This run uses the ASAP7 PDK with modified .lib files. The gates' delay, capacitance and power values were changed, so the results differ from those of the original ASAP7. The other PDK files (.lef, .gds, wire RC) are unchanged.

[src/rtl/freq_counter_poller.sv]
// AXI4-Lite master that enables a FrequencyCounter core and polls its count register, strobing each valid count.
// Optional per-transfer watchdog enabled by defining FREQ_POLL_TIMEOUT_EN.
module freq_counter_poller #(
  parameter logic [15:0] CtrlAddr_Gen      = 16'h0000,
  parameter logic [15:0] CountAddr_Gen     = 16'h0004,
  parameter int          PollCycles_Gen    = 1000,
  parameter int          TimeoutCycles_Gen = 65535
) (
  input  logic        SysClk_ClkIn,
  input  logic        SysRstN_RstIn,
  input  logic        Enable_EnaIn,
  input  logic [7:0]  Period_DatIn,
  output logic        AxiWriteAddrValid_ValOut,
  input  logic        AxiWriteAddrReady_RdyIn,
  output logic [15:0] AxiWriteAddrAddress_AdrOut,
  output logic [2:0]  AxiWriteAddrProt_DatOut,
  output logic        AxiWriteDataValid_ValOut,
  input  logic        AxiWriteDataReady_RdyIn,
  output logic [31:0] AxiWriteDataData_DatOut,
  output logic [3:0]  AxiWriteDataStrobe_DatOut,
  input  logic        AxiWriteRespValid_ValIn,
  output logic        AxiWriteRespReady_RdyOut,
  input  logic [1:0]  AxiWriteRespResponse_DatIn,
  output logic        AxiReadAddrValid_ValOut,
  input  logic        AxiReadAddrReady_RdyIn,
  output logic [15:0] AxiReadAddrAddress_AdrOut,
  output logic [2:0]  AxiReadAddrProt_DatOut,
  input  logic        AxiReadDataValid_ValIn,
  output logic        AxiReadDataReady_RdyOut,
  input  logic [1:0]  AxiReadDataResponse_DatIn,
  input  logic [31:0] AxiReadDataData_DatIn,
  output logic [30:0] Frequency_DatOut,
  output logic        Frequency_ValOut,
  output logic        Error_ErrOut
);

  typedef enum logic [2:0] {IDLE, WR_CTRL, WR_RESP, POLL_WAIT, RD_ADDR, RD_DATA} state_e;

  localparam int PollW = (PollCycles_Gen > 2) ? $clog2(PollCycles_Gen) : 1;

  state_e             state_q, state_d;
  logic [PollW-1:0]   poll_cnt_q, poll_cnt_d;
  logic [7:0]         period_q, period_d;
  logic               awvalid_q, awvalid_d;
  logic [15:0]        awaddr_q, awaddr_d;
  logic               wvalid_q, wvalid_d;
  logic [31:0]        wdata_q, wdata_d;
  logic               bready_q, bready_d;
  logic               arvalid_q, arvalid_d;
  logic [15:0]        araddr_q, araddr_d;
  logic               rready_q, rready_d;
  logic [30:0]        freq_q, freq_d;
  logic               freq_vld_q, freq_vld_d;
  logic               err_q, err_d;

`ifdef FREQ_POLL_TIMEOUT_EN
  localparam int ToW = $clog2(TimeoutCycles_Gen + 1);
  logic [ToW-1:0] wd_cnt_q, wd_cnt_d;
`endif

  always_comb begin
    state_d    = state_q;
    poll_cnt_d = poll_cnt_q;
    period_d   = period_q;
    awvalid_d  = awvalid_q;
    awaddr_d   = awaddr_q;
    wvalid_d   = wvalid_q;
    wdata_d    = wdata_q;
    bready_d   = bready_q;
    arvalid_d  = arvalid_q;
    araddr_d   = araddr_q;
    rready_d   = rready_q;
    freq_d     = freq_q;
    freq_vld_d = 1'b0;
    err_d      = err_q;
    case (state_q)
      IDLE: begin
        if (Enable_EnaIn) begin
          state_d   = WR_CTRL;
          awvalid_d = 1'b1;
          wvalid_d  = 1'b1;
          awaddr_d  = CtrlAddr_Gen;
          wdata_d   = {16'h0, Period_DatIn, 7'h0, 1'b1};
          period_d  = Period_DatIn;
          err_d     = 1'b0;
        end
      end
      WR_CTRL: begin
        if (AxiWriteAddrReady_RdyIn) awvalid_d = 1'b0;
        if (AxiWriteDataReady_RdyIn) wvalid_d = 1'b0;
        if (!awvalid_d && !wvalid_d) begin
          state_d  = WR_RESP;
          bready_d = 1'b1;
        end
      end
      WR_RESP: begin
        if (AxiWriteRespValid_ValIn) begin
          bready_d   = 1'b0;
          poll_cnt_d = '0;
          if (AxiWriteRespResponse_DatIn != 2'b00) err_d = 1'b1;
          state_d = wdata_q[0] ? POLL_WAIT : IDLE;
        end
      end
      POLL_WAIT: begin
        // Disable wins over a period change; both reuse the control write path.
        if (!Enable_EnaIn || (Period_DatIn != period_q)) begin
          state_d   = WR_CTRL;
          awvalid_d = 1'b1;
          wvalid_d  = 1'b1;
          awaddr_d  = CtrlAddr_Gen;
          wdata_d   = Enable_EnaIn ? {16'h0, Period_DatIn, 7'h0, 1'b1} : 32'h0;
          period_d  = Period_DatIn;
        end else if (poll_cnt_q == PollW'(PollCycles_Gen - 1)) begin
          state_d   = RD_ADDR;
          arvalid_d = 1'b1;
          araddr_d  = CountAddr_Gen;
        end else begin
          poll_cnt_d = poll_cnt_q + 1'b1;
        end
      end
      RD_ADDR: begin
        if (AxiReadAddrReady_RdyIn) begin
          arvalid_d = 1'b0;
          rready_d  = 1'b1;
          state_d   = RD_DATA;
        end
      end
      RD_DATA: begin
        if (AxiReadDataValid_ValIn) begin
          rready_d   = 1'b0;
          poll_cnt_d = '0;
          state_d    = POLL_WAIT;
          if (AxiReadDataResponse_DatIn != 2'b00) begin
            err_d = 1'b1;
          end else if (AxiReadDataData_DatIn[31]) begin
            freq_d     = AxiReadDataData_DatIn[30:0];
            freq_vld_d = 1'b1;
          end
        end
      end
      default: state_d = IDLE;
    endcase
`ifdef FREQ_POLL_TIMEOUT_EN
    // Watchdog only flags the error; the pending handshake is still awaited.
    wd_cnt_d = '0;
    if (state_q != IDLE && state_q != POLL_WAIT && state_d == state_q) begin
      wd_cnt_d = (wd_cnt_q != ToW'(TimeoutCycles_Gen)) ? wd_cnt_q + 1'b1 : wd_cnt_q;
      if (wd_cnt_q == ToW'(TimeoutCycles_Gen - 1)) err_d = 1'b1;
    end
`endif
  end

  always_ff @(posedge SysClk_ClkIn or negedge SysRstN_RstIn) begin
    if (!SysRstN_RstIn) begin
      state_q    <= IDLE;
      poll_cnt_q <= '0;
      period_q   <= '0;
      awvalid_q  <= 1'b0;
      awaddr_q   <= '0;
      wvalid_q   <= 1'b0;
      wdata_q    <= '0;
      bready_q   <= 1'b0;
      arvalid_q  <= 1'b0;
      araddr_q   <= '0;
      rready_q   <= 1'b0;
      freq_q     <= '0;
      freq_vld_q <= 1'b0;
      err_q      <= 1'b0;
    end else begin
      state_q    <= state_d;
      poll_cnt_q <= poll_cnt_d;
      period_q   <= period_d;
      awvalid_q  <= awvalid_d;
      awaddr_q   <= awaddr_d;
      wvalid_q   <= wvalid_d;
      wdata_q    <= wdata_d;
      bready_q   <= bready_d;
      arvalid_q  <= arvalid_d;
      araddr_q   <= araddr_d;
      rready_q   <= rready_d;
      freq_q     <= freq_d;
      freq_vld_q <= freq_vld_d;
      err_q      <= err_d;
    end
  end

`ifdef FREQ_POLL_TIMEOUT_EN
  always_ff @(posedge SysClk_ClkIn or negedge SysRstN_RstIn) begin
    if (!SysRstN_RstIn) wd_cnt_q <= '0;
    else                wd_cnt_q <= wd_cnt_d;
  end
`endif

  assign AxiWriteAddrValid_ValOut   = awvalid_q;
  assign AxiWriteAddrAddress_AdrOut = awaddr_q;
  assign AxiWriteAddrProt_DatOut    = 3'b000;
  assign AxiWriteDataValid_ValOut   = wvalid_q;
  assign AxiWriteDataData_DatOut    = wdata_q;
  assign AxiWriteDataStrobe_DatOut  = 4'hF;
  assign AxiWriteRespReady_RdyOut   = bready_q;
  assign AxiReadAddrValid_ValOut    = arvalid_q;
  assign AxiReadAddrAddress_AdrOut  = araddr_q;
  assign AxiReadAddrProt_DatOut     = 3'b000;
  assign AxiReadDataReady_RdyOut    = rready_q;
  assign Frequency_DatOut           = freq_q;
  assign Frequency_ValOut           = freq_vld_q;
  assign Error_ErrOut               = err_q;

endmodule
[config.mk]
export PLATFORM = asap7
export DESIGN_NAME = freq_counter_poller
export DESIGN_NICKNAME = d
export VERILOG_FILES = /design/src/rtl/freq_counter_poller.sv
export SDC_FILE = /design/constraint.sdc
export NUM_CORES = 1
export LEC_CHECK = 0
export ABC_AREA = 1
export BC_NLDM_LIB_FILES = /design/modified/asap7sc7p5t_AO_RVT_FF_nldm_211120.lib /design/modified/asap7sc7p5t_INVBUF_RVT_FF_nldm_220122.lib /design/modified/asap7sc7p5t_OA_RVT_FF_nldm_211120.lib /design/modified/asap7sc7p5t_SIMPLE_RVT_FF_nldm_211120.lib /design/modified/asap7sc7p5t_SEQ_RVT_FF_nldm_220123.lib
export BUFFER_PORTS_ARGS = -buffer_cell BUFx2_ASAP7_75t_R
export CAP_MARGIN = 20
export CORE_ASPECT_RATIO = 1.4
export CORE_MARGIN = 1
export CORE_UTILIZATION = 45
export CORNER = BC
export CTS_CLUSTER_DIAMETER = 50
export DETAILED_ROUTE_END_ITERATION = 8
export PLACE_DENSITY_LB_ADDON = 0.1
export SLEW_MARGIN = 20
export SYNTH_ARGS = -nofsm -noshare
export SYNTH_HDL_FRONTEND = slang
export SYNTH_SLANG_ARGS = --single-unit
[constraint.sdc]
# times in ps, capacitances in fF
create_clock -name SysClk_ClkIn -period 440 [get_ports SysClk_ClkIn]
set_input_delay 44 -clock SysClk_ClkIn [delete_from_list [all_inputs] [get_ports SysClk_ClkIn]]
set_output_delay 44 -clock SysClk_ClkIn [all_outputs]
set_load 0.5 [all_outputs]
[asap7_excerpts/config.mk]
# Excerpt of asap7/config.mk
# A value set with ?= is a default, which the design's own settings replace.
export DONT_USE_CELLS          = *x1p*_ASAP7* *xp*_ASAP7*
export DONT_USE_CELLS          += SDF* ICG*
export MIN_ROUTING_LAYER       ?= M2
export MIN_CLK_ROUTING_LAYER   ?= M4
export MAX_ROUTING_LAYER       ?= M7
[asap7_excerpts/tech.lef]
# Excerpt of asap7/lef/asap7_tech_1x_201209.lef
LAYER M2
  TYPE ROUTING ;
  DIRECTION HORIZONTAL ;
  WIDTH 0.018 ;
  PITCH 0.045 0.036 ;
END M2
LAYER M3
  TYPE ROUTING ;
  DIRECTION VERTICAL ;
  PITCH 0.036 ;
  WIDTH 0.018 ;
END M3
LAYER M4
  TYPE ROUTING ;
  DIRECTION HORIZONTAL ;
  PITCH 0.048 ;
  WIDTH 0.024 ;
END M4
LAYER M5
  TYPE ROUTING ;
  DIRECTION VERTICAL ;
  PITCH 0.048 ;
  WIDTH 0.024 ;
END M5
LAYER M6
  TYPE ROUTING ;
  DIRECTION HORIZONTAL ;
  PITCH 0.064 ;
  WIDTH 0.032 ;
END M6
LAYER M7
  TYPE ROUTING ;
  DIRECTION VERTICAL ;
  PITCH 0.064 ;
  WIDTH 0.032 ;
  TYPE ROUTING ;
  DIRECTION VERTICAL ;
END M7
# Excerpt of asap7/lef/asap7sc7p5t_28_R_1x_220121a.lef
SITE asap7sc7p5t
  CLASS CORE ;
  SIZE 0.054 BY 0.270 ;
END asap7sc7p5t
[asap7_excerpts/setRC.tcl]
# Excerpt of asap7/setRC.tcl
# kohm/um and fF/um, for estimates until the routed wires are extracted.
set_layer_rc -layer M2 -resistance 4.62311E-02 -capacitance 1.84542E-01
set_layer_rc -layer M3 -resistance 3.63251E-02 -capacitance 1.53955E-01
set_layer_rc -layer M4 -resistance 2.03083E-02 -capacitance 1.89434E-01
set_layer_rc -layer M5 -resistance 1.93005E-02 -capacitance 1.71593E-01
set_layer_rc -layer M6 -resistance 1.18619E-02 -capacitance 1.76146E-01
set_layer_rc -layer M7 -resistance 1.25311E-02 -capacitance 1.47030E-01
set_wire_rc -signal -resistance 3.23151E-02 -capacitance 1.73323E-01
set_wire_rc -clock -resistance 5.13971E-02 -capacitance 1.44549E-01
[asap7_excerpts/modified/cells.lib]
/* modified .lib: these are not the original PDK's values */
/* Excerpt of the modified library that the flow read. It holds, for a selection of cell families,
   the type with the most instances after synthesis (run 1). It also covers part of the worst setup
   path after layout (run 1). Delay tables are given for some arcs of that path, cut to the rows and
   columns near its slews and loads. The other tables are samples, cut to their first index points.
   Units and nominal conditions, the same in each file, are given once. Other cells, attributes and
   tables are omitted. */
/* /design/modified/asap7sc7p5t_AO_RVT_FF_nldm_211120.lib (modified) */
library (asap7sc7p5t_AO_RVT_FF_nldm_211120) {
  delay_model : table_lookup;
  capacitive_load_unit (1,ff);
  leakage_power_unit : "1pW";
  time_unit : "1ps";
  voltage_unit : "1V";
  nom_voltage : 0.77;
  lu_table_template (delay_template_7x7_x1) {
    variable_1 : input_net_transition;
    variable_2 : total_output_net_capacitance;
  }
  cell (AOI21x1_ASAP7_75t_R) {
    area : 0.11664;
    leakage_power () {
      value : 73.5213;
    }
    pin (Y) {
      direction : output;
      function : "(!A1 * !B) + (!A2 * !B)";
      max_capacitance : 23.04;
      timing () {
        related_pin : "A1";
        timing_sense : negative_unate;
        timing_type : combinational;
        cell_rise (delay_template_7x7_x1) {
          index_1 ("5, 10");
          index_2 ("0.36, 0.72, 1.44");
          values ( \
            "6.98272, 8.19511, 10.5051", \
            "8.08277, 9.43057, 11.7806" \
          );
        }
      }
    }
    pin (A1) {
      direction : input;
      capacitance : 0.855455;
      rise_capacitance : 0.844063;
      fall_capacitance : 0.855455;
    }
    pin (A2) {
      direction : input;
      capacitance : 0.751941;
      rise_capacitance : 0.7513;
      fall_capacitance : 0.751941;
    }
    pin (B) {
      direction : input;
      capacitance : 0.856718;
      rise_capacitance : 0.856718;
      fall_capacitance : 0.855;
    }
  }
}
/* /design/modified/asap7sc7p5t_INVBUF_RVT_FF_nldm_220122.lib (modified) */
library (asap7sc7p5t_INVBUF_RVT_FF_nldm_211120) {
  lu_table_template (delay_template_7x7_x1) {
    variable_1 : input_net_transition;
    variable_2 : total_output_net_capacitance;
  }
  power_lut_template (power_template_7x7_x1) {
    variable_1 : input_transition_time;
    variable_2 : total_output_net_capacitance;
  }
  cell (BUFx2_ASAP7_75t_R) {
    area : 0.0729;
    leakage_power () {
      value : 76.5412;
    }
    pin (Y) {
      direction : output;
      function : "A";
      max_capacitance : 92.16;
      timing () {
        related_pin : "A";
        timing_sense : positive_unate;
        timing_type : combinational;
        cell_rise (delay_template_7x7_x1) {
          index_1 ("5, 10");
          index_2 ("1.44, 2.88");
          values ( \
            "15.2713, 18.0235", \
            "17.1062, 19.8515" \
          );
        }
      }
      internal_power () {
        related_pin : "A";
        rise_power (power_template_7x7_x1) {
          index_1 ("5, 10, 20");
          index_2 ("1.44, 2.88, 5.76");
          values ( \
            "0.189258, 0.197895, 0.207062", \
            "0.183593, 0.191113, 0.19984", \
            "0.178783, 0.184037, 0.188712" \
          );
        }
      }
    }
    pin (A) {
      direction : input;
      capacitance : 0.421241;
      rise_capacitance : 0.421241;
      fall_capacitance : 0.420995;
    }
  }
  cell (INVx1_ASAP7_75t_R) {
    area : 0.04374;
    leakage_power () {
      value : 23.4837;
    }
    pin (Y) {
      direction : output;
      function : "!A";
      max_capacitance : 46.08;
    }
    pin (A) {
      direction : input;
      capacitance : 0.526461;
      rise_capacitance : 0.526432;
      fall_capacitance : 0.526461;
    }
  }
  cell (INVx4_ASAP7_75t_R) {
    area : 0.08748;
    pin (Y) {
      direction : output;
      function : "!A";
      max_capacitance : 184.32;
      timing () {
        related_pin : "A";
        timing_sense : negative_unate;
        timing_type : combinational;
        cell_fall (delay_template_7x7_x1) {
          index_1 ("40, 80");
          index_2 ("2.88, 5.76");
          values ( \
            "8.0293, 11.451", \
            "9.93393, 14.4494" \
          );
        }
      }
    }
    pin (A) {
      direction : input;
      capacitance : 1.99684;
      rise_capacitance : 1.99684;
      fall_capacitance : 1.994;
    }
  }
}
/* /design/modified/asap7sc7p5t_OA_RVT_FF_nldm_211120.lib (modified) */
library (asap7sc7p5t_OA_RVT_FF_nldm_211120) {
  lu_table_template (delay_template_7x7_x1) {
    variable_1 : input_net_transition;
    variable_2 : total_output_net_capacitance;
  }
  cell (OA21x2_ASAP7_75t_R) {
    area : 0.10206;
    leakage_power () {
      value : 78.1394;
    }
    pin (Y) {
      direction : output;
      function : "(A1 * B) + (A2 * B)";
      max_capacitance : 92.16;
      timing () {
        related_pin : "A1";
        timing_sense : positive_unate;
        timing_type : combinational;
        cell_rise (delay_template_7x7_x1) {
          index_1 ("5, 10");
          index_2 ("1.44, 2.88");
          values ( \
            "18.3049, 21.2666", \
            "20.0153, 22.9777" \
          );
        }
      }
    }
    pin (A1) {
      direction : input;
      capacitance : 0.451401;
      rise_capacitance : 0.445388;
      fall_capacitance : 0.451401;
    }
    pin (A2) {
      direction : input;
      capacitance : 0.473398;
      rise_capacitance : 0.473398;
      fall_capacitance : 0.473347;
    }
    pin (B) {
      direction : input;
      capacitance : 0.464514;
      rise_capacitance : 0.464514;
      fall_capacitance : 0.459354;
    }
  }
}
/* /design/modified/asap7sc7p5t_SIMPLE_RVT_FF_nldm_211120.lib (modified) */
library (asap7sc7p5t_SIMPLE_RVT_FF_nldm_250407) {
  lu_table_template (delay_template_7x7) {
    variable_1 : input_net_transition;
    variable_2 : total_output_net_capacitance;
  }
  power_lut_template (power_template_7x7) {
    variable_1 : input_transition_time;
    variable_2 : total_output_net_capacitance;
  }
  cell (AND2x2_ASAP7_75t_R) {
    area : 0.08748;
    cell_leakage_power : 69.456;
    leakage_power () {
      value : 69.456;
    }
    pin (Y) {
      direction : output;
      function : "(A * B)";
      max_capacitance : 92.16;
      timing () {
        related_pin : "A";
        timing_sense : positive_unate;
        timing_type : combinational;
        cell_rise (delay_template_7x7) {
          index_1 ("5, 10");
          index_2 ("1.44, 2.88, 5.76");
          values ( \
            "18.7645, 21.9776, 27.5201", \
            "20.017, 23.227, 28.7622" \
          );
        }
      }
    }
    pin (A) {
      direction : input;
      capacitance : 0.390214;
      rise_capacitance : 0.390214;
      fall_capacitance : 0.382423;
    }
    pin (B) {
      direction : input;
      capacitance : 0.398138;
      rise_capacitance : 0.397536;
      fall_capacitance : 0.398138;
    }
  }
  cell (NAND2x1_ASAP7_75t_R) {
    area : 0.08748;
    cell_leakage_power : 43.0835;
    leakage_power () {
      value : 43.0835;
    }
    pin (Y) {
      direction : output;
      function : "(!A) + (!B)";
      max_capacitance : 46.08;
      internal_power () {
        related_pin : "B";
        rise_power (power_template_7x7) {
          index_1 ("5, 10, 20");
          index_2 ("0.72, 1.44");
          values ( \
            "0.256402, 0.28033", \
            "0.233854, 0.254614", \
            "0.225882, 0.238302" \
          );
        }
      }
    }
    pin (A) {
      direction : input;
      capacitance : 0.733706;
      rise_capacitance : 0.733706;
      fall_capacitance : 0.710811;
    }
    pin (B) {
      direction : input;
      capacitance : 0.734774;
      rise_capacitance : 0.733679;
      fall_capacitance : 0.734774;
    }
  }
  cell (NAND2x2_ASAP7_75t_R) {
    area : 0.1458;
    pin (Y) {
      direction : output;
      function : "(!A) + (!B)";
      max_capacitance : 92.16;
      timing () {
        related_pin : "A";
        timing_sense : negative_unate;
        timing_type : combinational;
        cell_rise (delay_template_7x7) {
          index_1 ("40, 80, 160");
          index_2 ("11.52, 23.04");
          values ( \
            "25.8081, 37.6376", \
            "34.6009, 48.4395", \
            "47.1436, 65.441" \
          );
        }
      }
      timing () {
        related_pin : "B";
        timing_sense : negative_unate;
        timing_type : combinational;
        cell_rise (delay_template_7x7) {
          index_1 ("10, 20");
          index_2 ("1.44, 2.88");
          values ( \
            "6.10069, 7.73226", \
            "7.83113, 9.9829" \
          );
        }
      }
    }
    pin (A) {
      direction : input;
      capacitance : 1.42738;
      rise_capacitance : 1.42738;
      fall_capacitance : 1.38461;
    }
    pin (B) {
      direction : input;
      capacitance : 1.5108;
      rise_capacitance : 1.50821;
      fall_capacitance : 1.5108;
    }
  }
  cell (NOR2x1_ASAP7_75t_R) {
    area : 0.08748;
    cell_leakage_power : 41.7443;
    leakage_power () {
      value : 41.7443;
    }
    pin (Y) {
      direction : output;
      function : "(!A * !B)";
      max_capacitance : 46.08;
      timing () {
        related_pin : "A";
        timing_sense : negative_unate;
        timing_type : combinational;
        cell_rise (delay_template_7x7) {
          index_1 ("5, 10");
          index_2 ("0.72, 1.44");
          values ( \
            "7.48223, 9.5654", \
            "8.8262, 10.9759" \
          );
        }
      }
    }
    pin (A) {
      direction : input;
      capacitance : 0.893341;
      rise_capacitance : 0.863255;
      fall_capacitance : 0.893341;
    }
    pin (B) {
      direction : input;
      capacitance : 0.905436;
      rise_capacitance : 0.905436;
      fall_capacitance : 0.903829;
    }
  }
  cell (OR4x1_ASAP7_75t_R) {
    area : 0.10206;
    cell_leakage_power : 37.5596;
    leakage_power () {
      value : 37.5596;
    }
    pin (Y) {
      direction : output;
      function : "(A) + (B) + (C) + (D)";
      max_capacitance : 46.08;
      timing () {
        related_pin : "A";
        timing_sense : positive_unate;
        timing_type : combinational;
        cell_fall (delay_template_7x7) {
          index_1 ("10, 20");
          index_2 ("11.52, 23.04, 46.08");
          values ( \
            "47.6546, 72.1649, 120.673", \
            "50.1048, 74.6163, 123.136" \
          );
        }
      }
    }
    pin (A) {
      direction : input;
      capacitance : 0.676638;
      rise_capacitance : 0.676638;
      fall_capacitance : 0.675041;
    }
    pin (B) {
      direction : input;
      capacitance : 0.632054;
      rise_capacitance : 0.620208;
      fall_capacitance : 0.632054;
    }
    pin (C) {
      direction : input;
      capacitance : 0.630704;
      rise_capacitance : 0.617656;
      fall_capacitance : 0.630704;
    }
    pin (D) {
      direction : input;
      capacitance : 0.649356;
      rise_capacitance : 0.63517;
      fall_capacitance : 0.649356;
    }
  }
  cell (TIEHIx1_ASAP7_75t_R) {
    area : 0.04374;
    cell_leakage_power : 0.475665;
    leakage_power () {
      value : 0.475665;
    }
    pin (H) {
      direction : output;
      function : "1";
    }
  }
  cell (XOR2x2_ASAP7_75t_R) {
    area : 0.16038;
    cell_leakage_power : 85.1688;
    leakage_power () {
      value : 85.1688;
    }
    pin (Y) {
      direction : output;
      function : "(A * !B) + (!A * B)";
      max_capacitance : 92.16;
      timing () {
        related_pin : "A";
        timing_sense : non_unate;
        timing_type : combinational;
        cell_rise (delay_template_7x7) {
          index_1 ("5, 10");
          index_2 ("1.44, 2.88");
          values ( \
            "22.7668, 25.3148", \
            "24.2129, 26.765" \
          );
        }
      }
    }
    pin (A) {
      direction : input;
      capacitance : 1.01574;
      rise_capacitance : 0.937093;
      fall_capacitance : 1.01574;
    }
    pin (B) {
      direction : input;
      capacitance : 1.10337;
      rise_capacitance : 1.10337;
      fall_capacitance : 1.0967;
    }
  }
}
/* /design/modified/asap7sc7p5t_SEQ_RVT_FF_nldm_220123.lib (modified) */
library (asap7sc7p5t_SEQ_RVT_FF_nldm_220123) {
  lu_table_template (delay_template_7x7) {
    variable_1 : input_net_transition;
    variable_2 : total_output_net_capacitance;
  }
  power_lut_template (passive_power_template_7x1) {
    variable_1 : input_transition_time;
  }
  cell (DFFASRHQNx1_ASAP7_75t_R) {
    area : 0.37908;
    leakage_power () {
      value : 156.35;
    }
    pin (QN) {
      direction : output;
      function : "IQN";
      max_capacitance : 46.08;
      timing () {
        related_pin : "CLK";
        timing_sense : non_unate;
        timing_type : rising_edge;
        cell_rise (delay_template_7x7) {
          index_1 ("20, 40");
          index_2 ("2.88, 5.76, 11.52");
          values ( \
            "55.0898, 65.6399, 83.6182", \
            "59.3716, 69.921, 87.8919" \
          );
        }
      }
    }
    pin (CLK) {
      direction : input;
      capacitance : 0.503152;
      rise_capacitance : 0.503152;
      fall_capacitance : 0.502958;
      internal_power () {
        when : "(!D * !RESETN * !SETN * !QN)";
        rise_power (passive_power_template_7x1) {
          index_1 ("5, 10");
          values ( \
            "0.35457, 0.34944" \
          );
        }
      }
    }
    pin (D) {
      direction : input;
      capacitance : 0.623429;
      rise_capacitance : 0.623429;
      fall_capacitance : 0.620511;
    }
    pin (RESETN) {
      direction : input;
      capacitance : 0.802909;
      rise_capacitance : 0.802909;
      fall_capacitance : 0.800303;
    }
    pin (SETN) {
      direction : input;
      capacitance : 1.16446;
      rise_capacitance : 1.16211;
      fall_capacitance : 1.16446;
    }
    ff (IQN,IQNN) {
      clear : "!SETN";
      clocked_on : "CLK";
      next_state : "!D";
      preset : "!RESETN";
    }
  }
}
(results with the modified .lib)
* Use of the excerpt's cells after synthesis (run 1)
Instances and area:
- NAND2x1 | count 134, area 11.722 um2
- INVx1 | count 96, area 4.199 um2
- DFFASRHQNx1 | count 69, area 26.157 um2
- BUFx2 | count 65, area 4.738 um2
- OA21x2 | count 31, area 3.164 um2
- NOR2x1 | count 18, area 1.575 um2
- NAND2x2 | count 16, area 2.333 um2
- AOI21x1 | count 7, area 0.816 um2
- XOR2x2 | count 5, area 0.802 um2
- OR4x1 | count 4, area 0.408 um2
- INVx4 | count 2, area 0.175 um2
- AND2x2 | count 1, area 0.087 um2
- TIEHIx1 | count 1, area 0.044 um2
- types not in the excerpt (15) | count 75, area 10.396 um2
- total | count 524, area 66.616 um2

* Slew, load and delay along the final worst setup path (run 1)
With extracted wires. A load is pins plus wire; the timer also models wire resistance, so a delay can differ from the table's value at that load.
Launch: path type register -> register, clock arrival at the launching flip-flop 54.4 ps
Arc by arc:
- DFFASRHQNx1 | timing arc CLK->QN, edges rise->rise, wire delay to the input 0.0 ps, slew at the input 22.2 ps, fanout 7, load capacitance 7.24 fF, cell delay 70.4 ps
- INVx4 | timing arc A->Y, edges rise->fall, wire delay to the input 0.6 ps, slew at the input 58.6 ps, fanout 5, load capacitance 4.70 fF, cell delay 11.2 ps
- OR4x1 | timing arc A->Y, edges fall->fall, wire delay to the input 0.4 ps, slew at the input 16.3 ps, fanout 18, load capacitance 19.45 fF, cell delay 64.4 ps
- NAND2x2 | timing arc A->Y, edges fall->rise, wire delay to the input 0.9 ps, slew at the input 98.0 ps, fanout 17, load capacitance 16.92 fF, cell delay 42.8 ps
- NAND2x1 | timing arc B->Y, edges rise->fall, wire delay to the input 4.0 ps, slew at the input 61.0 ps, fanout 1, load capacitance 1.72 fF, cell delay 11.3 ps
- NAND2x2 | timing arc B->Y, edges fall->rise, wire delay to the input 0.2 ps, slew at the input 16.0 ps, fanout 1, load capacitance 0.86 fF, cell delay 6.4 ps
End of the path: arrival 266.9 ps, data required time 481.8 ps, path slack 214.9 ps

(results with the modified .lib)
==> key figures, run 1 <==
Clocking
  • Root Driver: BUFx4
  • Cts repair resizes: 0
  • Number of buffers created by CTS: 9
  • Post-CTS Setup Bufs: 0
  • CTS Hold Bufs: 5
  • CTS H-tree lvls: 3
  • Clk Latency, worst-skew pair: 56 ps
  • CTS clk-pin slew, worst paths: 22 ps
  • Max clock buf depth: 2
  • Num Clock Sinks: 69
  • CTS tree: done

Timing
  • Slew Viols, Final: 0
  • Worst Clk Skew: 3.625 ps
  • Worst rel slew slack: 55.73%
  • Setup_tns: 0 ps
  • Slew @ Worst Pin: 141.7 ps
  • RSZ-0062 raised after global routing: false
  • Final min period: 225.1 ps
  • # setup viols final: 0
  • Fin. Hold Viols: 0
  • Period utilization: 51.16%
  • Fmax: 4442 MHz

Drt
  • First-pass DRT Iterations: 3
  • Via count: 4464
  • Routed wire length: 1264 um
  • Vias/cell: 5.398
  • DRT antenna net count: 0
  • DR WL/cell: 1.528 um
  • Drc violations: 0
  • 1st-iter DRT viols: 60

Layout
  • Share of cells above drive strength 1: 28.16%
  • Area Overhead vs Synth: 21.10%
  • Ant diodes: 0
  • Number of fill cells: 878
  • Final #Nets: 768
  • Final Cell Area: 80.67 sq um

Pwr
  • P_int: 654.1 uW
  • Reg power frac: 37.5%
  • Clock power frac: 14.4%
  • PwrDens: 13320 nW/um^2
  • Logic pwr share: 48.1%
  • Sw power: 420.2 uW
  • Sw Share: 39.11%
  • Peak VDD IR: 4374 uV
  • Leakage: 29.88 nW

Logic synthesis
  • FF+latch count, synth: 69
  • Yosys warns: 1
  • Synthesized instance count: 524
  • Synth top area share: 39.26%
  • Mapped Avg Cell Area: 0.1271 sq um
  • Ys async rst share: 100.0%
  • Largest cells by area after synthesis: DFFASRHQNx1, NAND2x1, NAND3x1
  • Seq/Total Area, Yosys: 39.26%
  • Top cell type by total area after synthesis: DFFASRHQNx1
  • Post-synth cell types: 28
  • Top cell types by occurrence after synthesis: NAND2x1, INVx1, DFFASRHQNx1
  • Synth Cell Area: 66.62 sq um
  • Dominant synthesized flop cell: DFFASRHQNx1
  • Most numerous cell in the Yosys netlist: NAND2x1

Worst hold path
  • Worst hold path class: in -> reg

Global routing
  • Grt total ovfl: 0
  • GRT Overall Usage: 7.868%
  • First-pass GRT wire length: 2036 um
  • Vias in the first global route: 4540
  • Largest net degree at the start of global routing: 64

Placement
  • Final estimated routing congestion in global placement: 0.5389
  • Area post-placement: 76.52 sq um
  • Hpwl dp: 980 um
  • PortBufs: 99

Run
  • Max cap viols: 0

Floorplanning
  • Vert. Die Dim: 16.40 um
  • Number of I/O pins: 164
  • Core area: 146.0 sq um
  • Row cnt: 53
  • Die area: 201.4 sq um
  • Die width: 12.28 um
  • Starting density of the core: 45.61%

Worst setup path
  • CP Class: reg -> reg
  • CP endpoint kind: flip-flop
  • Startpoint Class: flip-flop
  • Worst Path Required: 482 ps
  • Crit path arrival time: 267 ps
  • Critical path fanouts, max: 18

Outcome
  • Status: finished, final reports clean
## placed cells by master (no fill, tap or decap)
cell type and instances:
DFFASRHQNx1 69, TIELOx1 60, BUFx2 126, AND2x2 1
OR3x1 1, OA21x2 31, INVx1 96, OR2x2 3
TIEHIx1 73, INVx4 3, INVx5 2, NAND2x1 134
NOR2x1 18, OAI21x1 6, INVx6 2, BUFx4 9
NAND2x2 16, INVx8 1, CKINVDCx6p67 2, AO22x1 1
NAND3x1 43, OAI22x1 1, AO21x1 4, INVx3 1
XOR2x2 5, BUFx3 1, OR4x1 4, AOI21x1 7
OR5x1 1
## worst paths after layout
| path | startpoint | endpoint | slack, ps | cells past startpoint |
|---|---|---|---|---|
| worst max-delay path | state_q[1]$_DFFE_PN0P_ | period_q[1]$_DFFE_PN0P_ | 215 | 5 |
| worst max register to register | state_q[1]$_DFFE_PN0P_ | period_q[1]$_DFFE_PN0P_ | 215 | 5 |
| min in group asynchronous | SysRstN_RstIn | AxiWriteAddrValid_ValOut$_DFFE_PN0P_ | 7 | 1 |
| worst min register to register | AxiReadAddrAddress_AdrOut[2]$_DFFE_PN0P_ | AxiReadAddrAddress_AdrOut[2]$_DFFE_PN0P_ | 37 | 1 |
| worst min-delay path | Period_DatIn[3] | AxiWriteDataData_DatOut[11]$_DFFE_PN0P_ | 3 | 3 |
| max in group asynchronous | SysRstN_RstIn | Frequency_DatOut[16]$_DFFE_PN0P_ | 336 | 2 |
## power by group through the flow
stage / sequential (mW) / combinational [mW] / clock (mW)
3_5_place_dp: 0.410 / 0.515 / 0
5_1_grt: 0.408 / 0.550 / 0.166
6_report: 0.402 / 0.517 / 0.155
3_3_place_gp: 0.410 / 0.510 / 0
4_1_cts: 0.403 / 0.518 / 0.159
2_1_floorplan: 0.400 / 0.440 / 0
## critical path, stage by stage (launching register included)
cell	delay [ps]
DFFASRHQNx1	70
INVx4	11
OR4x1	64
NAND2x2	43
NAND2x1	11
NAND2x2	6
## logic make-up (layout without fill, tap and decap cells)
| group | count (synthesis) | count (layout) | share of synthesized area, % |
|---|---|---|---|
| DFF | 69 | 69 | 39.26 |
| AOI/OAI and AO/OA | 50 | 50 | 7.967 |
| xor gates and xnor gates | 5 | 5 | 1.204 |
| other | 2 | 133 | 0.1313 |
| and+or+nand+nor | 221 | 221 | 35.26 |
| buffers and inverters | 177 | 243 | 16.17 |
## through the flow
stage               utilization [%]  setup slack, ps  cells  hold WS (ps)  total power, mW
detailed placement            52.39            219.2    784         36.25           0.9255
global route                  55.24            206.3    827        0.1894            1.125
finish                        55.24            214.9    827         3.485            1.074
CTS                           54.14            213.6    805      0.009930            1.080
floorplan                         -            263.7    655         25.58           0.8402
global placement              52.39            221.1    784         36.76           0.9199
## registers in the layout, indices dropped and copies added, names as in the netlist, 3 cells and up
name	count
period_q	8
Frequency_DatOut	31
poll_cnt_q	10
AxiWriteDataData_DatOut	9
state_q	3
## final cells by class
class	count	area, sq um	share of cell area, %
tie	133	5.817	7.211
clock buffer	9	0.9185	1.139
multi-input combinational	276	29.60	36.69
inverter	100	4.549	5.639
sequential	69	26.16	32.42
clock inverter	7	1.268	1.572
tap	106	3.091	3.832
timing repair buffer	127	9.273	11.49
## routing by layer
layer	routed length (um)	GRT usage (%)	vias to the layer above
M7	0	0	-
M6	0	0	0
M5	88	4.183	0
M4	114	3.428	104
M3	637	15.91	263
M2	424	15.19	2343
M1	-	-	1754
Note: power is estimated with default switching activity, not from simulation.
==> run 2: changes to the inputs <==
==> constraint.sdc (replaced) <==
# times in ps, capacitances in fF
create_clock -name SysClk_ClkIn -period 185 [get_ports SysClk_ClkIn]
set_input_delay 18.5 -clock SysClk_ClkIn [delete_from_list [all_inputs] [get_ports SysClk_ClkIn]]
set_output_delay 18.5 -clock SysClk_ClkIn [all_outputs]
set_load 0.5 [all_outputs]
(results with the modified .lib)
==> run 2 against run 1 <==
  * Maximum frequency rose by 24%
  * Sequential power is 140% higher
  * Clock skew about the same
  * Register-to-register slack got worse by 210 ps
  * Non-clock buffer count is 97 higher
  * Flip-flop and latch count stayed put
==> key figures, run 2 (same netlist as run 1, synthesis figures left out) <==
Global routing
  • Grt total ovfl: 0
  • First-pass GRT wire length: 2193 um
  • Largest net degree at the start of global routing: 27
  • Vias in the first global route: 5017
  • GRT Overall Usage: 8.362%

Timing
  • Slew @ Worst Pin: 59.47 ps
  • Worst Clk Skew: 3.637 ps
  • Slew Viols, Final: 0
  • RSZ-0062 raised after global routing: true
  • # setup viols final: 0
  • Period utilization: 98.35%
  • Setup_tns: 0 ps
  • Final min period: 181.9 ps
  • Fmax: 5496 MHz
  • Fin. Hold Viols: 0
  • Worst rel slew slack: 81.42%

Clocking
  • CTS tree: done
  • Num Clock Sinks: 69
  • CTS clk-pin slew, worst paths: 22 ps
  • Root Driver: BUFx4
  • Number of buffers created by CTS: 9
  • Clk Latency, worst-skew pair: 55 ps
  • CTS H-tree lvls: 3
  • Max clock buf depth: 2

Pwr
  • Leakage: 37.72 nW
  • Sw Share: 38.27%
  • Final Power: 2.682 mW
  • P_int: 1.656 mW
  • Peak VDD IR: 10660 uV
  • PwrDens: 30150 nW/um^2
  • Reg power frac: 35.3%
  • Logic pwr share: 51.7%
  • Sw power: 1.027 mW
  • Clock power frac: 13.0%

Worst setup path
  • CP endpoint kind: flip-flop
  • Worst setup path startpoint: state_q[2]$_DFFE_PN0P_
  • Top delay family on crit path: flip-flops
  • Startpoint Class: flip-flop
  • Top cell by count, worst path: NAND2x1
  • Worst Path Buf+Inv: 2
  • Crit-path max cell delay: 58 ps
  • Critical path fanouts, max: 5
  • Crit path arrival time: 223 ps
  • Worst Path Required: 226 ps
  • Sequence of cells on the critical path: BUFx3, NAND2x2, OR3x1, NAND2x1, AOI21x1, BUFx3, NAND3x1, NAND2x1, NAND2x1
  • CP Class: reg -> reg
  • RR Startpoint: state_q[2]$_DFFE_PN0P_
  • Crit-path slowest cell: DFFASRHQNx1

Floorplanning
  • Vert. Die Dim: 16.40 um
  • Die area: 201.4 sq um
  • Core area: 146.0 sq um
  • Number of I/O pins: 164
  • Die width: 12.28 um
  • Starting density of the core: 45.61%
  • Row cnt: 53

Placement
  • Final estimated routing congestion in global placement: 0.5421
  • Hpwl dp: 1028 um
  • PortBufs: 99

Layout
  • Most common cell after layout, fill and taps aside: BUFx2
  • Commonest non-fill, non-tap cells in the layout: BUFx2, NAND2x1, INVx1, TIEHIx1, DFFASRHQNx1
  • Max reg flops: 31
  • Ant diodes: 0
  • Final #Nets: 868
  • Share of cells above drive strength 1: 37.03%
  • Area Overhead vs Synth: 33.55%
  • Fin util: 60.92%

Drt
  • M3 Wirelength: 724 um
  • Vias/cell: 5.368
  • 1st-iter DRT viols: 70
  • Drc violations: 0
  • DRT antenna net count: 0
  • Via count: 4976
  • Routed wire length: 1406 um
  • M2 wire length: 469 um
  • M4 WL: 125 um
  • First-pass DRT Iterations: 4
  • DR WL/cell: 1.517 um

Worst hold path
  • Hold Startpoint: Period_DatIn[5]
  • Worst hold path class: in -> reg

Outcome
  • Status: finished, final reports clean

Run
  • Max cap viols: 0
[run 2: repair_timing]
| item | in CTS | in global routing |
|---|---|---|
| cloned | 0 | 8 |
| hold buffers | 91 | 0 |
| gates resized for setup | 0 | 18 |
| setup endpoints to repair | 7 | 40 |
| endpoints found under the hold margin | 83 | 0 |
| pin swaps | 0 | 5 |
| setup buffers | 1 | 7 |
[run 2: final cells by class]
type,count,area [sq um]
fillers,842,57.08
multi-input cells,278,29.89
flip-flops and latches,69,26.16
repair buffers,224,17.73
tie cells,133,5.817
inverters,100,4.578
well taps,106,3.091
clock buffers,9,0.9185
clock inverters,7,0.7144
repair inverters,1,0.07290
[run 2: worst paths after layout]
path	to	slack [ps]	cells past startpoint
min	period_q[5]$_DFFE_PN0P_	5	5
min in group asynchronous	AxiWriteDataData_DatOut[0]$_DFFE_PN0P_	9	4
max in group asynchronous	Frequency_DatOut[30]$_DFFE_PN0P_	156	4
min reg2reg	AxiReadAddrAddress_AdrOut[2]$_DFFE_PN0P_	37	1
max reg2reg	poll_cnt_q[9]$_DFFE_PN0P_	3	9
max	poll_cnt_q[9]$_DFFE_PN0P_	3	9
[run 2: per-stage QoR]
stage	hold slack, ps	instances	setup WS [ps]	cell area (sq um)
after floorplan	0.07530	655	8.705	72.35
after global placement	23.38	804	6.091	78.62
after detailed placement	23.32	804	3.654	78.62
after CTS	2.965	912	0.5387	86.97
after global routing	3.480	927	-1.737	88.97
final	4.937	927	3.052	88.97
[run 2: worst register-to-register path, stage by stage (launching register included)]
cell,delay (ps)
DFFASRHQNx1,58
BUFx3,23
NAND2x2,6
OR3x1,24
NAND2x1,9
AOI21x1,13
BUFx3,21
NAND3x1,6
NAND2x1,5
NAND2x1,5
[run 2: power by group through the flow]
stage / clock (mW) / combinational (mW) / sequential [mW]
2_1_floorplan: 0 / 1.05 / 0.952
3_3_place_gp: 0 / 1.27 / 0.965
3_5_place_dp: 0 / 1.29 / 0.966
4_1_cts: 0.357 / 1.34 / 0.948
5_1_grt: 0.375 / 1.46 / 0.959
6_report: 0.348 / 1.39 / 0.948
[run 2: per-layer routing]
| metal | global-route usage, % | share of wire [%] | up-vias |
|---|---|---|---|
| M1 | - | - | 1956 |
| M2 | 16.07 | 33 | 2631 |
| M3 | 17.69 | 51 | 288 |
| M4 | 3.587 | 8.9 | 101 |
| M5 | 3.530 | 6.2 | 0 |
| M6 | 0 | 0 | 0 |
| M7 | 0 | 0 | - |
==> run 3: changes to the inputs <==
--- a/config.mk
+++ b/config.mk
@@ -8,10 +8,9 @@
 export ABC_AREA = 1
 export BC_NLDM_LIB_FILES = /design/modified/asap7sc7p5t_AO_RVT_FF_nldm_211120.lib /design/modified/asap7sc7p5t_INVBUF_RVT_FF_nldm_220122.lib /design/modified/asap7sc7p5t_OA_RVT_FF_nldm_211120.lib /design/modified/asap7sc7p5t_SIMPLE_RVT_FF_nldm_211120.lib /design/modified/asap7sc7p5t_SEQ_RVT_FF_nldm_220123.lib
 export BUFFER_PORTS_ARGS = -buffer_cell BUFx2_ASAP7_75t_R
-export CAP_MARGIN = 20
 export CORE_ASPECT_RATIO = 1.4
 export CORE_MARGIN = 1
-export CORE_UTILIZATION = 45
+export CORE_UTILIZATION = 40
 export CORNER = BC
 export CTS_CLUSTER_DIAMETER = 50
 export DETAILED_ROUTE_END_ITERATION = 8
(results with the modified .lib)
==> run 3 against run 2 <==
  * Highest routed layer unchanged
  * Clock-buffer cell count unchanged
  * Clock power increased by 1%
  * First-iteration DRC count decreased by 16%
  * Flip-flop and latch count unchanged
  * Die area increased by 11%
  * Combinational power about the same
  * Maximum frequency increased by 0.58%
  * Via count decreased by 1.5%
  * Sequential share of layout area decreased by 0.30 points
  * Setup slack improved by 1.1 ps
  * Global-route usage decreased by 0.84 points
  * Largest cell class unchanged
==> key figures, run 3 (same netlist as run 1, synthesis figures left out) <==
Global routing
  • Largest net degree at the start of global routing: 28
  • Vias in the first global route: 4981
  • GRT Overall Usage: 7.522%
  • First-pass GRT wire length: 2199 um
  • Grt total ovfl: 0

Worst hold path
  • Worst hold path class: in -> reg
  • Hold Path Cell Cnt: 5
  • Hold Startpoint: Period_DatIn[5]

Layout
  • Commonest non-fill, non-tap cells in the layout: BUFx2, NAND2x1, INVx1, TIEHIx1, DFFASRHQNx1
  • Final #Nets: 876
  • Layout Cells excl Fill: 941
  • Share of cells above drive strength 1: 38.00%
  • Ant diodes: 0
  • Area Overhead vs Synth: 34.93%
  • Number of fill cells: 925
  • Max reg flops: 31
  • Final Cell Area: 89.89 sq um
  • Most common cell after layout, fill and taps aside: BUFx2

Timing
  • Final min period: 180.9 ps
  • Worst rel slew slack: 80.75%
  • Worst Clk Skew: 4.157 ps
  • Setup_tns: 0 ps
  • RSZ-0062 raised after global routing: true
  • Slew @ Worst Pin: 61.61 ps
  • # setup viols final: 0
  • Fmax: 5528 MHz
  • Period utilization: 97.78%
  • Slew Viols, Final: 0
  • Fin. Hold Viols: 0

Drt
  • Drc violations: 0
  • First-pass DRT Iterations: 3
  • Routed wire length: 1421 um
  • Via count: 4902
  • DRT antenna net count: 0
  • Vias/cell: 5.209
  • DR WL/cell: 1.510 um
  • 1st-iter DRT viols: 59

Clocking
  • CTS tree: done
  • Number of buffers created by CTS: 9
  • CTS clk-pin slew, worst paths: 23 ps
  • Max clock buf depth: 2
  • Num Clock Sinks: 69
  • CTS H-tree lvls: 3
  • Root Driver: BUFx4
  • Clk Latency, worst-skew pair: 56 ps

Floorplanning
  • Vert. Die Dim: 17.27 um
  • Row cnt: 56
  • Starting density of the core: 40.59%
  • Core area: 164.1 sq um
  • Number of I/O pins: 164
  • Die width: 12.91 um
  • Die area: 222.9 sq um

Worst setup path
  • CP endpoint kind: flip-flop
  • Worst setup path startpoint: state_q[2]$_DFFE_PN0P_
  • FF-to-FF path depth: 10
  • Worst Path Required: 226 ps
  • Startpoint Class: flip-flop
  • RR Startpoint: state_q[2]$_DFFE_PN0P_
  • Critical path fanouts, max: 5
  • CP Class: reg -> reg
  • Crit path arrival time: 222 ps

Run
  • Max cap viols: 0

Placement
  • Final estimated routing congestion in global placement: 0.5456
  • PortBufs: 99
  • Placed cell count: 812
  • Hpwl dp: 1033 um
  • Area post-placement: 78.97 sq um

Pwr
  • Peak VDD IR: 11470 uV
  • Leakage: 38.30 nW
  • PwrDens: 30250 nW/um^2

Outcome
  • Status: finished, final reports clean
-- run 3: power by group --
group	leakage, nW	switching [mW]	internal [mW]
sequential	6.72	0.101	0.846
combinational	30.6	0.707	0.714
clock	1.01	0.229	0.123
-- run 3: path summary, 6_finish.rpt --
| kind | endpoint | slack, ps |
|---|---|---|
| worst min-delay path | period_q[5]$_DFFE_PN0P_ | 4 |
| max in group asynchronous | Frequency_DatOut[3]$_DFFE_PN0P_ | 126 |
| worst min register to register | AxiReadAddrAddress_AdrOut[2]$_DFFE_PN0P_ | 37 |
| worst max-delay path | poll_cnt_q[9]$_DFFE_PN0P_ | 4 |
| worst max register to register | poll_cnt_q[9]$_DFFE_PN0P_ | 4 |
| min in group asynchronous | AxiWriteRespReady_RdyOut$_DFFE_PN0P_ | 8 |
-- run 3: final cells by class --
class / count / area (sq um) / area share, %
Tap cell: 112 / 3.266 / 3.633
Clock buffer: 9 / 0.9185 / 1.022
Inverter: 100 / 4.578 / 5.093
Timing Repair inverter: 1 / 0.07290 / 0.08110
Timing Repair Buffer: 232 / 18.36 / 20.42
Clock inverter: 7 / 0.7144 / 0.7948
Multi-Input combinational cell: 278 / 30.01 / 33.38
Sequential cell: 69 / 26.16 / 29.10
Tie cell: 133 / 5.817 / 6.472
-- run 3: critical path: stages (launching register included) --
cell and delay (ps):
DFFASRHQNx1 64, NAND2x1 12, INVx1 10, NAND2x2 10, INVx5 5, OAI21x1 7, AOI21x1 19, BUFx3 21
NAND3x1 6, NAND2x1 5, NAND2x1 5
-- run 3: repair_timing --
| action | in CTS | in global routing |
|---|---|---|
| setup buffers | 0 | 12 |
| hold buffers | 93 | 0 |
| endpoints found under the setup margin | 0 | 39 |
| gates resized for setup | 0 | 19 |
| endpoints found under the hold margin | 123 | 0 |
-- run 3: metrics by stage --
stage	setup WS [ps]	hold WS, ps	utilization, %	power [mW]
after floorplan	8.705	0.07530	-	1.998
after global placement	8.128	23.20	48.12	2.255
after CTS	1.531	3.043	53.24	2.657
after detailed placement	6.829	23.33	48.12	2.267
after global routing	-1.898	2.548	54.77	2.842
final	4.102	4.324	54.77	2.719
-- run 3: per-layer routing --
layer	track usage [%]	vias to the layer above	wire, um
M1	-	1972	-
M2	15.05	2591	484
M3	15.63	248	739
M4	3.273	91	125
M5	2.879	0	70
M6	0	0	0
M7	0	-	0
